`config.mk`:
```
export PLATFORM = asap7
export DESIGN_NAME = seg_capture
export DESIGN_NICKNAME = d
export VERILOG_FILES = /design/src/rtl/seg_capture.sv
export SDC_FILE = /design/constraint.sdc
export NUM_CORES = 1
export LEC_CHECK = 0
export BUFFER_PORTS_ARGS = -buffer_cell BUFx4_ASAP7_75t_R
export CORE_ASPECT_RATIO = 0.9
export CORE_UTILIZATION = 58
export CORNER = TC
export DETAILED_ROUTE_END_ITERATION = 12
export GPL_TIMING_DRIVEN = 0
export PLACE_DENSITY = 0.81
export SETUP_SLACK_MARGIN = 15.0
export SLEW_MARGIN = 20
export SYNTH_ARGS = -nofsm -noshare
export SYNTH_HDL_FRONTEND = slang
export SYNTH_SLANG_ARGS = --single-unit
```
`constraint.sdc`:
```
# times in ps, capacitances in fF
create_clock -name clk -period 404 [get_ports clk]
set_input_delay 121.2 -clock clk [delete_from_list [all_inputs] [get_ports clk]]
set_output_delay 121.2 -clock clk [all_outputs]
set_load 5 [all_outputs]
```
`src/rtl/seg_capture.sv`:
```
// Receive side of a scanned 7-segment bus: synchronises the segment and digit-select
// lines, waits for a stable window, then decodes and stores one value per digit.
module seg_capture #(
  parameter int N_DIG      = 4,
  parameter int STABLE_CYC = 4
) (
  input  logic               clk,
  input  logic               rst_n,
  input  logic [7:0]         i_seg,
  input  logic [N_DIG-1:0]   i_an,
  output logic [4*N_DIG-1:0] o_digit,
  output logic [N_DIG-1:0]   o_valid,
  output logic               o_update,
  output logic               o_err,
  output logic [2:0]         o_idx
);

  typedef enum logic [1:0] {IDLE, SETTLE, ACCEPT, HOLD} state_t;

  state_t state, state_next;
  logic [7:0] cnt, cnt_next;
  logic       accept;

  logic [7:0]       seg_s1, seg_s2, seg_prev;
  logic [N_DIG-1:0] an_s1, an_s2, an_prev;
  logic [N_DIG-1:0] an_low;
  logic             an_ok, changed;
  logic [2:0]       sel_idx;
  logic [4:0]       dec;

  // Decoded {ok, value} for the exact wire pattern (active-low segments).
  function automatic logic [4:0] decode(input logic [7:0] seg);
    case (seg)
      8'h02:   decode = {1'b1, 4'd0};
      8'h9F:   decode = {1'b1, 4'd1};
      8'h25:   decode = {1'b1, 4'd2};
      8'h0D:   decode = {1'b1, 4'd3};
      8'h99:   decode = {1'b1, 4'd4};
      8'h49:   decode = {1'b1, 4'd5};
      8'h41:   decode = {1'b1, 4'd6};
      8'h1F:   decode = {1'b1, 4'd7};
      8'h00:   decode = {1'b1, 4'd8};
      default: decode = {1'b0, 4'd0};
    endcase
  endfunction

  // Idle bus level is all-ones, so synchronisers and the previous sample reset there.
  always_ff @(posedge clk or negedge rst_n) begin
    if (!rst_n) begin
      seg_s1   <= '1;
      seg_s2   <= '1;
      seg_prev <= '1;
      an_s1    <= '1;
      an_s2    <= '1;
      an_prev  <= '1;
    end else begin
      // NOTE: non-blocking assignments make each stage take the old value of the one before it.
      seg_s1   <= i_seg;
      seg_s2   <= seg_s1;
      seg_prev <= seg_s2;
      an_s1    <= i_an;
      an_s2    <= an_s1;
      an_prev  <= an_s2;
    end
  end

  assign an_low  = ~an_s2;
  assign an_ok   = (an_low != '0) && ((an_low & (an_low - N_DIG'(1))) == '0);
  assign changed = {an_s2, seg_s2} != {an_prev, seg_prev};
  assign dec     = decode(seg_s2);

  always_comb begin
    sel_idx = '0;
    for (int k = 0; k < N_DIG; k++) begin
      if (!an_s2[k]) sel_idx = 3'(k);
    end
  end

  always_ff @(posedge clk or negedge rst_n) begin
    if (!rst_n) begin
      state <= IDLE;
      cnt   <= '0;
    end else begin
      state <= state_next;
      cnt   <= cnt_next;
    end
  end

  always_comb begin
    // NOTE: defaults first so every path assigns every signal and no latch is inferred.
    state_next = state;
    cnt_next   = cnt;
    accept     = 1'b0;
    case (state)
      IDLE: begin
        if (an_ok) begin
          state_next = SETTLE;
          cnt_next   = 8'd1;
        end
      end
      SETTLE: begin
        if (changed) begin
          state_next = an_ok ? SETTLE : IDLE;
          cnt_next   = an_ok ? 8'd1 : 8'd0;
        end else if (cnt >= 8'(STABLE_CYC - 1)) begin
          // The sample completing the window decides here; the pulse is registered.
          state_next = ACCEPT;
          cnt_next   = 8'(STABLE_CYC);
          accept     = 1'b1;
        end else begin
          cnt_next = cnt + 8'd1;
        end
      end
      ACCEPT, HOLD: begin
        if (changed) begin
          state_next = an_ok ? SETTLE : IDLE;
          cnt_next   = an_ok ? 8'd1 : 8'd0;
        end else begin
          state_next = HOLD;
        end
      end
      default: begin
        state_next = IDLE;
        cnt_next   = '0;
      end
    endcase
  end

  always_ff @(posedge clk or negedge rst_n) begin
    if (!rst_n) begin
      // NOTE: the stored digit slots are reset too, since every output must read 0 in reset.
      o_digit  <= '0;
      o_valid  <= '0;
      o_update <= 1'b0;
      o_err    <= 1'b0;
      o_idx    <= '0;
    end else begin
      o_update <= 1'b0;
      o_err    <= 1'b0;
      if (accept) begin
        o_idx <= sel_idx;
        for (int k = 0; k < N_DIG; k++) begin
          if (sel_idx == 3'(k)) begin
            if (dec[4]) begin
              o_digit[4*k +: 4] <= dec[3:0];
              o_valid[k]        <= 1'b1;
            end else begin
              o_valid[k] <= 1'b0;
            end
          end
        end
        o_update <= dec[4];
        o_err    <= ~dec[4];
      end
    end
  end

endmodule

```
# After elaboration in Yosys (flattened, before gate mapping)
# Index checks and enable logic that the tools add are counted.
# totals
elab_cells	82
regBits	71
# op_classes
muxes	22
n_bitwise	3
n_addsub	2
eq_ne	18
magnitude_cmp	1
reduce_logical	17
# ops
operator	count
5-bit case mux with 9 select lines	1
8-bit 2-to-1 mux	4
8-bit case mux with 3 select lines	1
8-bit by 7-bit equality test with 1-bit output, second input constant	2
8-bit equality test, second input constant	2
12-bit != test	1
2-bit AND reduction	6
3-bit AND reduction	4
1-bit 2-to-1 mux	9
8-bit by 1-bit adder with 8-bit output, second input constant	1
8-bit by 2-bit equality test with 1-bit output, second input constant	1
8-bit by 4-bit equality test with 1-bit output, second input constant	1
8-bit by 5-bit equality test with 1-bit output, second input constant	1
8-bit by 6-bit equality test with 1-bit output, second input constant	1
8-bit by 2-bit greater-or-equal comparator with 1-bit output, second input constant	1
8-bit logical NOT	1
2-bit 2-to-1 mux	4
3-bit by 2-bit equality test with 1-bit output, second input constant	2
3-bit 2-to-1 mux	2
2-bit case mux with 3 select lines	1
4-bit AND	1
2-bit equality test, second input constant	2
4-bit logical NOT	1
2-bit != test, second input constant	2
other kinds (11)	11

# Logic depth before layout (Yosys ltp)
# Gate-level depths: netlist (run 1).
# depth
ltp_word	8
mapped_depth	9

# Worst setup path after synthesis (run 1)
# No wires, ideal clock.
# synth_timing
kind	register -> register
start	reg an_s2[1]
end	reg o_digit[7]
n_path_buf	2
path_stages_with_launch	9
path_slack_ps	54.1
setup_time_ps	27.1
t_arrival_ps	322.8
synth_period_minus_slack_ps	349.9
cell_sequence	DFFASRHQNx1 XOR2x2 OR4x2 OR3x1 BUFx6f OR4x1 BUFx6f OR4x1 OAI21x1
# synth_between
elab_chain_cells	5
word_cells_on_any_way	8
# synth_lines
element	line	text
start, declared	25	logic [N_DIG-1:0] an_s1, an_s2, an_prev;
start signal, assigned	62	an_s2 <= an_s1;
1-bit 2-to-1 mux	75	if (!an_s2[k]) sel_idx = 3'(k);
3-bit 2-to-1 mux (2 in series)	75	
3-bit by 1-bit equality test with 1-bit output	143	if (sel_idx == 3'(k)) begin
3-bit AND reduction (no source line) *	--	
end signal, assigned by index	145	o_digit[4*k +: 4] <= dec[3:0];
end, declared	11	output logic [4*N_DIG-1:0] o_digit,
# Mark *: on every way between the ends. The rest lies on a longest branch, timed or not.
# A chain may end at the register's enable or synchronous reset.

# Final worst setup path (run 1)
# layout_timing
start	reg seg_s2[4]
end	reg o_digit[4]
# layout_between
elab_chain_cells	4
word_cells_on_any_way	14
# layout_lines
element	line	text
start, declared	24	logic [7:0] seg_s1, seg_s2, seg_prev;
start signal, assigned	59	seg_s2 <= seg_s1;
12-bit != test	69	assign changed = {an_s2, seg_s2} != {an_prev, seg_prev};
1-bit 2-to-1 mux	102	if (changed) begin
1-bit 2-to-1 mux	94	case (state)
3-bit AND reduction (no source line)	--	
# Parallel ways exist; a longest one is shown, timed or not.

==> results of run 1 <==
registers in the layout (all words and copies together), names as in the netlist, 2 cells and up:
| signal | flops |
|---|---|
| cnt | 3 |
| seg_s1 | 8 |
| seg_s2 | 8 |
| an_prev | 4 |
| seg_prev | 8 |
| an_s2 | 4 |
| o_valid | 4 |
| o_idx | 2 |
| o_digit | 16 |
| an_s1 | 4 |
| state | 2 |
worst min-delay path by stage:
stage	start	to	slack, ps
after floorplan	an_s1[0]	an_s2[0]	47
after global placement	an_s1[2]	an_s2[2]	47
after detailed placement	an_s1[1]	an_s2[1]	47
after CTS	an_s1[1]	an_s2[1]	45
after global routing	seg_s1[0]	seg_s2[0]	46
final	an_s1[1]	an_s2[1]	45
layout make-up:
| class | instances | area (um2) | area share [%] |
|---|---|---|---|
| inverters | 56 | 2.46 | 4.72 |
| repair buffers | 37 | 3.78 | 7.23 |
| clock buffers | 11 | 1.06 | 2.04 |
| well taps | 58 | 1.69 | 3.24 |
| clock inverters | 5 | 0.437 | 0.838 |
| flip-flops and latches | 65 | 24.6 | 47.2 |
| plain buffers | 9 | 1.09 | 2.09 |
| multi-input cells | 131 | 14.2 | 27.1 |
| tie cells | 66 | 2.89 | 5.53 |
kinds of logic after synthesis:
logic type      after synthesis
simple gates                 77
flops                        65
buf+inv                      65
compound gates               39
xor+xnor                     15
other cells                   2
layer usage:
layer	track usage, %	up-vias	part of all wire, %
M6	0	0	0
M4	2.70	23	10
M7	0	-	0
M1	-	993	-
M5	3.15	0	3.2
M3	15.0	157	50
M2	16.2	1419	36
through the flow:
step / instances / total power, mW / worst slack [ps]
3_3_place_gp: 422 / 0.176 / 40.6
3_5_place_dp: 422 / 0.176 / 39.9
2_1_floorplan: 327 / 0.166 / 54.1
4_1_cts: 438 / 0.295 / 34.4
5_1_grt: 438 / 0.304 / 25.0
6_report: 438 / 0.294 / 34.2
synthesized netlist by cell type (4+ instances only):
master,count
NAND2x1,24
OA21x2,19
OR4x1,11
OR3x1,13
BUFx6f,6
OR2x2,5
INVx1,55
OR4x2,4
XOR2x2,12
OAI21x1,5
DFFASRHQNx1,65
NOR2x1,7
AND3x1,4
AO21x1,6
layout by cell type, fill, tap and decap left out, types with 3 or more instances in the layout:
cell | synthesis | layout
AO31x2 | 3 | 3
NAND2x1 | 24 | 24
XOR2x2 | 12 | 12
OR3x1 | 13 | 13
DFFASRHQNx1 | 65 | 65
AO21x1 | 6 | 6
OR2x2 | 5 | 5
OR4x2 | 4 | 4
OR4x1 | 11 | 11
TIEHIx1 | 1 | 65
INVx1 | 55 | 55
NOR2x1 | 7 | 7
BUFx4 | 0 | 37
AND3x1 | 4 | 4
OAI21x1 | 5 | 5
BUFx2 | 3 | 12
OR5x1 | 3 | 3
BUFx6f | 6 | 6
OA21x2 | 19 | 19
where the power goes:
part	switching [mW]	leakage [nW]	internal, mW	total (mW)
Sequential	0.00462	10.6	0.134	0.139
Combinational	0.0183	25.7	0.0143	0.0327
Clock	0.0725	1.74	0.0492	0.122
Total	0.0954	38.0	0.198	0.294
critical path, stage by stage (launching register included):
cell and delay (ps):
DFFASRHQNx1 87, XOR2x2 37, OR4x2 47, OR3x1 34, BUFx6f 23, OR4x1 41
BUFx6f 24, NOR3x1 26, OA21x2 29
==> flow_metrics.env, run 1 <==
export IMPL_status="finished clean"
export IMPL_die_h_um=10.1
export IMPL_startpoint_type="register"
export IMPL_synth_top_area_share_pct=58.1
export IMPL_fin_skew_ps=6.09
export IMPL_nets=389
export IMPL_synth_distinct_cells=30
export IMPL_dr_wl_m4_um=62
export IMPL_clockBufferDepth=2
export IMPL_hpwl_um=466
export IMPL_slew_headroom_pct=44.8
export IMPL_netlist_top_cells_area="DFFASRHQNx1 (58%), INVx1 (5.7%), NAND2x1 (4.9%)"
export IMPL_grt_overflow_total=0
export IMPL_ios=39
export IMPL_tightest_slew_ps=177
export IMPL_async_flop_share_pct=100
export IMPL_synthAdderAreaFrac_pct=0
export IMPL_cts_root_buf="BUFx2"
export IMPL_num_rows=29
export IMPL_synth_compound_area_share_pct=10.5
export IMPL_cp_startpoint="seg_s2[4]"
export IMPL_wl_m2_um=224
export IMPL_cp_endpoint="o_digit[4]"
export IMPL_reg2reg_depth=8
export IMPL_ir_drop_mv=1.81
export IMPL_utilization_pct=74.4
export IMPL_ff2ff_setup_slack_ps=34
export IMPL_die_area_um2=111
export IMPL_viasPerCell=5.92
export IMPL_crit_arrival_ps=415
export IMPL_wirelength_um=618
export IMPL_worstSetupPathType="reg2reg"
export IMPL_cp_end_kind="register"
export IMPL_numCtsBuffers=9
export IMPL_initial_core_util_pct=60.5
export IMPL_drt_first_pass_iters=2
export IMPL_synth_ff_type="DFFASRHQNx1"
export IMPL_ys_warn_count=1
export IMPL_first_iter_violations=65
export IMPL_num_vias=2592
export IMPL_drc=0
export IMPL_cts_sinks=65
export IMPL_wl_m3_um=311
export IMPL_track_usage_pct=7.52
export IMPL_fp_dieW_um=11.0
export IMPL_cts_hold_buf=0
export IMPL_whs_ps=45.1
export IMPL_final_antenna_net_count=0
export IMPL_drt_wirelength_per_cell_um=1.41
export IMPL_synth_simple_gate_area_share_pct=17.1
export IMPL_coreArea_um2=70.2
export IMPL_crit_required_ps=449
export IMPL_ys_seq_area_share_pct=58.1
export IMPL_min_period_over_period_pct=91.5
export IMPL_min_period_ps=370
export IMPL_synth_seq_cells=65
export IMPL_syn_cell_area_um2=42.4
export IMPL_io_buffers=37
export IMPL_syn_area_per_cell_um2=0.161
export IMPL_cts_tree="built"
export IMPL_drive_above_1_share_pct=29.7
export IMPL_drv_slew=0
export IMPL_postSynthCellCount=263
export IMPL_timing_rr_end="o_digit[4]"
export IMPL_grt_max_degree=66
export IMPL_worstPathMaxFanout=10
export IMPL_worstHoldPathCells=1
export IMPL_cts_clk_slew_worst_paths_ps=36
export IMPL_fin_setup_tns_ps=0
export IMPL_synth_comb_area_leader="simple AND/OR/NAND/NOR gates"
export IMPL_h_tree_depth=3
export IMPL_powerDensity_nw_per_um2=5620
export IMPL_hold_path_class="reg2reg"
export IMPL_reg2reg_from="seg_s2[4]"
export IMPL_synthToLayoutAreaGrowth_pct=23.0
export IMPL_place_area_um2=50.7
export IMPL_finalSetupViolations=0
export IMPL_finish_instance_area_um2=52.2
export IMPL_clock_latency_ps=63
export IMPL_synth_xor_area_share_pct=5.74
export IMPL_fillers=377
export IMPL_grt_pass1_vias=2454
export IMPL_rsz0062_at_grt="no"
export IMPL_cts_resized=0
export IMPL_grt_pass1_wl_um=1080
export IMPL_diodes=0
export IMPL_p_leak_nw=38.0
export IMPL_final_hold_violation_count=0
export IMPL_yosysTopAreaCell="DFFASRHQNx1"
export IMPL_cap_violations=0
export IMPL_cts_setup_buffers=0
export IMPL_gp_congestion=0.553
export IMPL_fmax_mhz=2700
Note: power is estimated with default switching activity, not from simulation.
==> run 2: changes to the inputs <==
--- a/config.mk
+++ b/config.mk
@@ -6,7 +6,6 @@
 export NUM_CORES = 1
 export LEC_CHECK = 0
 export BUFFER_PORTS_ARGS = -buffer_cell BUFx4_ASAP7_75t_R
-export CORE_ASPECT_RATIO = 0.9
 export CORE_UTILIZATION = 58
 export CORNER = TC
 export DETAILED_ROUTE_END_ITERATION = 12
==> flow_metrics.env, run 2 (synthesized netlist as in run 1, its figures left out) <==
export IMPL_cts_tree="built"
export IMPL_drive_above_1_share_pct=29.7
export IMPL_coreArea_um2=71.0
export IMPL_grt_max_degree=66
export IMPL_clock_latency_ps=62
export IMPL_swShare_pct=30.6
export IMPL_worstSetupPathType="reg2reg"
export IMPL_tightest_slew_ps=182
export IMPL_largest_register="o_digit"
export IMPL_num_rows=31
export IMPL_drc=0
export IMPL_crit_arrival_ps=414
export IMPL_viasPerCell=5.81
export IMPL_grt_pass1_vias=2435
export IMPL_p_clk_share_pct=42.1
export IMPL_fmax_mhz=2710
export IMPL_slew_headroom_pct=43.2
export IMPL_finalSetupViolations=0
export IMPL_final_antenna_net_count=0
export IMPL_track_usage_pct=7.54
export IMPL_p_leak_nw=38.1
export IMPL_grt_pass1_wl_um=1070
export IMPL_largest_reg_flops=16
export IMPL_fillers=388
export IMPL_status="finished clean"
export IMPL_first_iter_violations=68
export IMPL_cts_clk_slew_worst_paths_ps=32
export IMPL_final_hold_violation_count=0
export IMPL_hold_path_class="reg2reg"
export IMPL_rsz0062_at_grt="no"
export IMPL_die_area_um2=111
export IMPL_hpwl_um=473
export IMPL_startpoint_type="register"
export IMPL_wirelength_um=635
export IMPL_numCtsBuffers=9
export IMPL_cp_end_kind="register"
export IMPL_drt_first_pass_iters=3
export IMPL_fin_skew_ps=6.40
export IMPL_final_cell_mix="DFFASRHQNx1 (65), TIEHIx1 (65), INVx1 (55), BUFx4 (37), NAND2x1 (24)"
export IMPL_fin_ws_ps=35.0
export IMPL_pre_cts_ws_ps=39.9
export IMPL_ios=39
export IMPL_cts_hold_buf=0
export IMPL_diodes=0
export IMPL_io_buffers=37
export IMPL_ir_drop_mv=1.67
export IMPL_p_int_mw=0.206
export IMPL_fin_setup_tns_ps=0
export IMPL_min_period_over_period_pct=91.3
export IMPL_nets=389
export IMPL_initial_core_util_pct=59.8
export IMPL_p_comb_share_pct=11.1
export IMPL_crit_required_ps=449
export IMPL_powerDensity_nw_per_um2=5670
export IMPL_power_switching_mw=0.0910
export IMPL_cts_resized=0
export IMPL_synthToLayoutAreaGrowth_pct=23.4
export IMPL_drv_slew=0
export IMPL_p_seq_share_pct=46.9
export IMPL_clockBufferDepth=2
export IMPL_cap_violations=0
export IMPL_cts_setup_buffers=0
export IMPL_min_period_ps=369
export IMPL_worstPathMaxFanout=10
export IMPL_num_vias=2566
export IMPL_fp_dieW_um=10.6
export IMPL_cts_sinks=65
export IMPL_gp_congestion=0.537
export IMPL_drt_wirelength_per_cell_um=1.44
export IMPL_cts_root_buf="BUFx2"
export IMPL_h_tree_depth=3
export IMPL_grt_overflow_total=0
export IMPL_die_h_um=10.6
-- run 2: path summary, 6_finish.rpt --
check / startpoint / end / depth (start not counted) / slack [ps]
max: seg_s2[4] / o_digit[5] / 8 / 35
min: seg_s1[1] / seg_s2[1] / 1 / 43
max reg2reg: seg_s2[4] / o_digit[5] / 8 / 35
min reg2reg: seg_s1[1] / seg_s2[1] / 1 / 43
max in group asynchronous: rst_n / seg_s1[3] / 1 / 222
min in group asynchronous: rst_n / cnt[2] / 1 / 86
-- run 2: metrics by stage --
| step | power, mW | hold slack, ps | instances | util (%) | cell area, um2 |
|---|---|---|---|---|---|
| 6_report | 0.297 | 43.0 | 442 | 73.8 | 52.4 |
| 5_1_grt | 0.307 | 44.1 | 442 | 73.8 | 52.4 |
| 4_1_cts | 0.298 | 43.1 | 442 | 73.8 | 52.4 |
| 3_5_place_dp | 0.176 | 47.6 | 426 | 71.6 | 50.8 |
| 3_3_place_gp | 0.175 | 46.7 | 426 | 71.6 | 50.8 |
| 2_1_floorplan | 0.166 | 46.6 | 327 | - | 45.2 |
-- run 2: cell type report --
type                       instances  area, um2  area share (%)
inverter                          56       2.46            4.70
multi-input combinational        131       14.2            27.0
clock inverter                     3      0.248           0.473
buffer                             9       1.09            2.09
tie                               66       2.89            5.51
sequential                        65       24.6            47.0
tap                               62       1.81            3.45
clock buffer                      13       1.31            2.50
timing repair buffer              37       3.78            7.21
-- run 2: power groups by stage --
stage / Combinational (mW) / Clock (mW) / Sequential (mW)
final: 0.0328 / 0.125 / 0.139
after global routing: 0.0346 / 0.133 / 0.140
after CTS: 0.0326 / 0.126 / 0.139
after detailed placement: 0.0326 / 0 / 0.144
after global placement: 0.0320 / 0 / 0.143
after floorplan: 0.0232 / 0 / 0.143
-- run 2: worst max-delay path: stages, from the launching register on --
cell and delay, ps:
DFFASRHQNx1 87, XOR2x2 38, OR4x2 48, OR3x1 34, BUFx6f 22, OR4x1 41, BUFx6f 24, NOR3x1 26
OA21x2 29
-- run 2: layer usage --
metal  vias to the layer above  wire length [um]  GRT usage [%]
M7                           -                 0              0
M6                           0                 0              0
M5                           0                20           3.08
M4                          22                64           3.18
M3                         134               324           15.4
M2                        1417               226           15.5
M1                         993                 -              -
==> run 3: changes to the inputs <==
--- a/config.mk
+++ b/config.mk
@@ -6,11 +6,10 @@
 export NUM_CORES = 1
 export LEC_CHECK = 0
 export BUFFER_PORTS_ARGS = -buffer_cell BUFx4_ASAP7_75t_R
-export CORE_UTILIZATION = 58
+export CORE_UTILIZATION = 30
 export CORNER = TC
 export DETAILED_ROUTE_END_ITERATION = 12
 export GPL_TIMING_DRIVEN = 0
-export PLACE_DENSITY = 0.81
 export SETUP_SLACK_MARGIN = 15.0
 export SLEW_MARGIN = 20
 export SYNTH_ARGS = -nofsm -noshare
==> constraint.sdc (replaced) <==
# times in ps, capacitances in fF
create_clock -name clk -period 404 [get_ports clk]
set_input_delay 40.4 -clock clk [delete_from_list [all_inputs] [get_ports clk]]
set_output_delay 40.4 -clock clk [all_outputs]
set_load 5 [all_outputs]
==> flow_metrics.env, run 3 (synthesized netlist as in run 1, its figures left out) <==
export IMPL_viasPerCell=5.39
export IMPL_min_period_ps=367
export IMPL_p_clk_share_pct=43.1
export IMPL_slew_headroom_pct=38.5
export IMPL_synthToLayoutAreaGrowth_pct=29.5
export IMPL_num_vias=2643
export IMPL_rsz0062_at_grt="no"
export IMPL_p_int_mw=0.217
export IMPL_fin_setup_tns_ps=0
export IMPL_crit_required_ps=449
export IMPL_die_area_um2=193
export IMPL_cts_resized=0
export IMPL_status="finished clean"
export IMPL_grt_pass1_wl_um=1130
export IMPL_path_cells="XOR2x2 > OR4x2 > OR3x1 > BUFx6f > OR4x1 > BUFx6f > NOR3x1 > OA21x2"
export IMPL_whs_endpoint="seg_s1[0]"
export IMPL_grt_pass1_vias=2476
export IMPL_drive_above_1_share_pct=33.9
export IMPL_ff2ff_setup_slack_ps=37
export IMPL_cts_tree="built"
export IMPL_cts_root_buf="BUFx4"
export IMPL_powerDensity_nw_per_um2=5630
export IMPL_diodes=0
export IMPL_wl_m2_um=268
export IMPL_h_tree_depth=3
export IMPL_largest_reg_flops=16
export IMPL_cts_sinks=65
export IMPL_track_usage_pct=4.55
export IMPL_crit_slowest_cell="DFFASRHQNx1"
export IMPL_hpwl_um=476
export IMPL_placed_cells=450
export IMPL_cp_common_cell="BUFx6f"
export IMPL_numCtsBuffers=9
export IMPL_final_antenna_net_count=0
export IMPL_grt_max_degree=66
export IMPL_largest_register="o_digit"
export IMPL_p_leak_nw=40.0
export IMPL_worst_path_buf_inv=2
export IMPL_final_cell_mix="DFFASRHQNx1 (65), TIEHIx1 (65), INVx1 (55), BUFx4 (46), BUFx2 (28)"
export IMPL_nets=413
export IMPL_hold_path_class="in2reg"
export IMPL_grt_overflow_total=0
export IMPL_reg2reg_depth=8
export IMPL_final_hold_violation_count=0
export IMPL_tightest_slew_ps=197
export IMPL_crit_family="simple AND/OR/NAND/NOR gates"
export IMPL_clock_latency_ps=62
export IMPL_stdcell_count=490
export IMPL_fmax_mhz=2720
export IMPL_finalSetupViolations=0
export IMPL_drt_wirelength_per_cell_um=1.34
export IMPL_drt_first_pass_iters=4
export IMPL_timing_rr_end="o_digit[6]"
export IMPL_swShare_pct=29.8
export IMPL_pre_cts_ws_ps=38.1
export IMPL_p_comb_share_pct=11.7
export IMPL_initial_core_util_pct=30.9
export IMPL_drv_slew=0
export IMPL_worstSetupPathType="reg2reg"
export IMPL_wl_m3_um=321
export IMPL_coreArea_um2=137
export IMPL_num_rows=43
export IMPL_first_iter_violations=68
export IMPL_startpoint_type="register"
export IMPL_power_switching_mw=0.0921
export IMPL_ir_drop_mv=1.67
export IMPL_fp_dieW_um=13.9
export IMPL_fin_ws_ps=36.7
export IMPL_gp_congestion=0.507
export IMPL_io_buffers=37
export IMPL_fin_skew_ps=3.97
export IMPL_max_stage_delay_ps=80
export IMPL_dr_wl_m4_um=45
export IMPL_ios=39
export IMPL_cp_startpoint="an_s2[1]"
export IMPL_hp_start="i_seg[0]"
export IMPL_worstPathMaxFanout=10
export IMPL_cp_end_kind="register"
export IMPL_cts_clk_slew_worst_paths_ps=21
export IMPL_drc=0
export IMPL_cap_violations=0
export IMPL_p_seq_share_pct=45.2
export IMPL_min_period_over_period_pct=90.9
export IMPL_crit_arrival_ps=412
export IMPL_die_h_um=13.9
export IMPL_clockBufferDepth=2
export IMPL_reg2reg_from="an_s2[1]"
export IMPL_wirelength_um=659
export IMPL_worstHoldPathCells=3
==> run 3: changes by cell type in the layout (fill, tap and decap cells not counted), sizes merged <==
| cell | delta |
|---|---|
| INV | +1 |
| BUF | +23 |
==> run 3: final cells by class <==
| class | count | area [um2] |
|---|---|---|
| buffer | 9 | 1.09 |
| clock buffer | 12 | 1.37 |
| clock inverter | 4 | 0.306 |
| fill | 706 | 82.3 |
| inverter | 56 | 2.46 |
| multi-input combinational | 131 | 14.2 |
| sequential | 65 | 24.6 |
| tap | 86 | 2.51 |
| tie | 66 | 2.89 |
| timing repair buffer | 61 | 5.53 |
==> run 3: timing repair <==
| item | in CTS | in global routing |
|---|---|---|
| endpoints found under the hold margin | 12 | 4 |
| hold buffers | 20 | 4 |
| setup buffers | 0 | 0 |
==> run 3: worst register-to-register path: stages (launching register included) <==
cell         delay, ps
DFFASRHQNx1         80
XOR2x2              38
OR4x2               52
OR3x1               35
BUFx6f              23
OR4x1               42
BUFx6f              25
NOR3x1              27
OA21x2              29
==> run 3: power by group through the flow <==
| stage | combinational, mW | clock (mW) | sequential (mW) |
|---|---|---|---|
| 6_report | 0.0362 | 0.134 | 0.140 |
| 5_1_grt | 0.0385 | 0.143 | 0.140 |
| 4_1_cts | 0.0357 | 0.136 | 0.140 |
| 3_5_place_dp | 0.0325 | 0 | 0.144 |
| 3_3_place_gp | 0.0323 | 0 | 0.144 |
| 2_1_floorplan | 0.0232 | 0 | 0.143 |
==> run 3: worst max path at each step <==
stage / end / slack [ps] / cells after the start
2_1_floorplan: o_digit[7] / 54 / 8
3_3_place_gp: o_digit[7] / 38 / 8
3_5_place_dp: o_digit[7] / 38 / 8
4_1_cts: o_digit[6] / 37 / 8
5_1_grt: o_digit[5] / 25 / 8
6_report: o_digit[6] / 37 / 8
==> run 3: through the flow <==
step	util [%]	hold slack (ps)	cell area (um2)	total power, mW
2_1_floorplan	-	13.7	45.2	0.166
3_3_place_gp	37.5	46.9	51.5	0.176
3_5_place_dp	37.5	47.0	51.5	0.176
4_1_cts	39.8	0.0227	54.7	0.312
5_1_grt	40.0	13.7	55.0	0.322
6_report	40.0	18.7	55.0	0.310
==> run 3: metal layers <==
| layer | part of all wire [%] | up-vias | track usage, % |
|---|---|---|---|
| M7 | 0 | - | 0 |
| M6 | 0 | 0 | 0 |
| M5 | 3.6 | 0 | 2.14 |
| M4 | 6.8 | 24 | 1.64 |
| M3 | 49 | 108 | 8.41 |
| M2 | 41 | 1471 | 10.3 |
| M1 | - | 1040 | - |
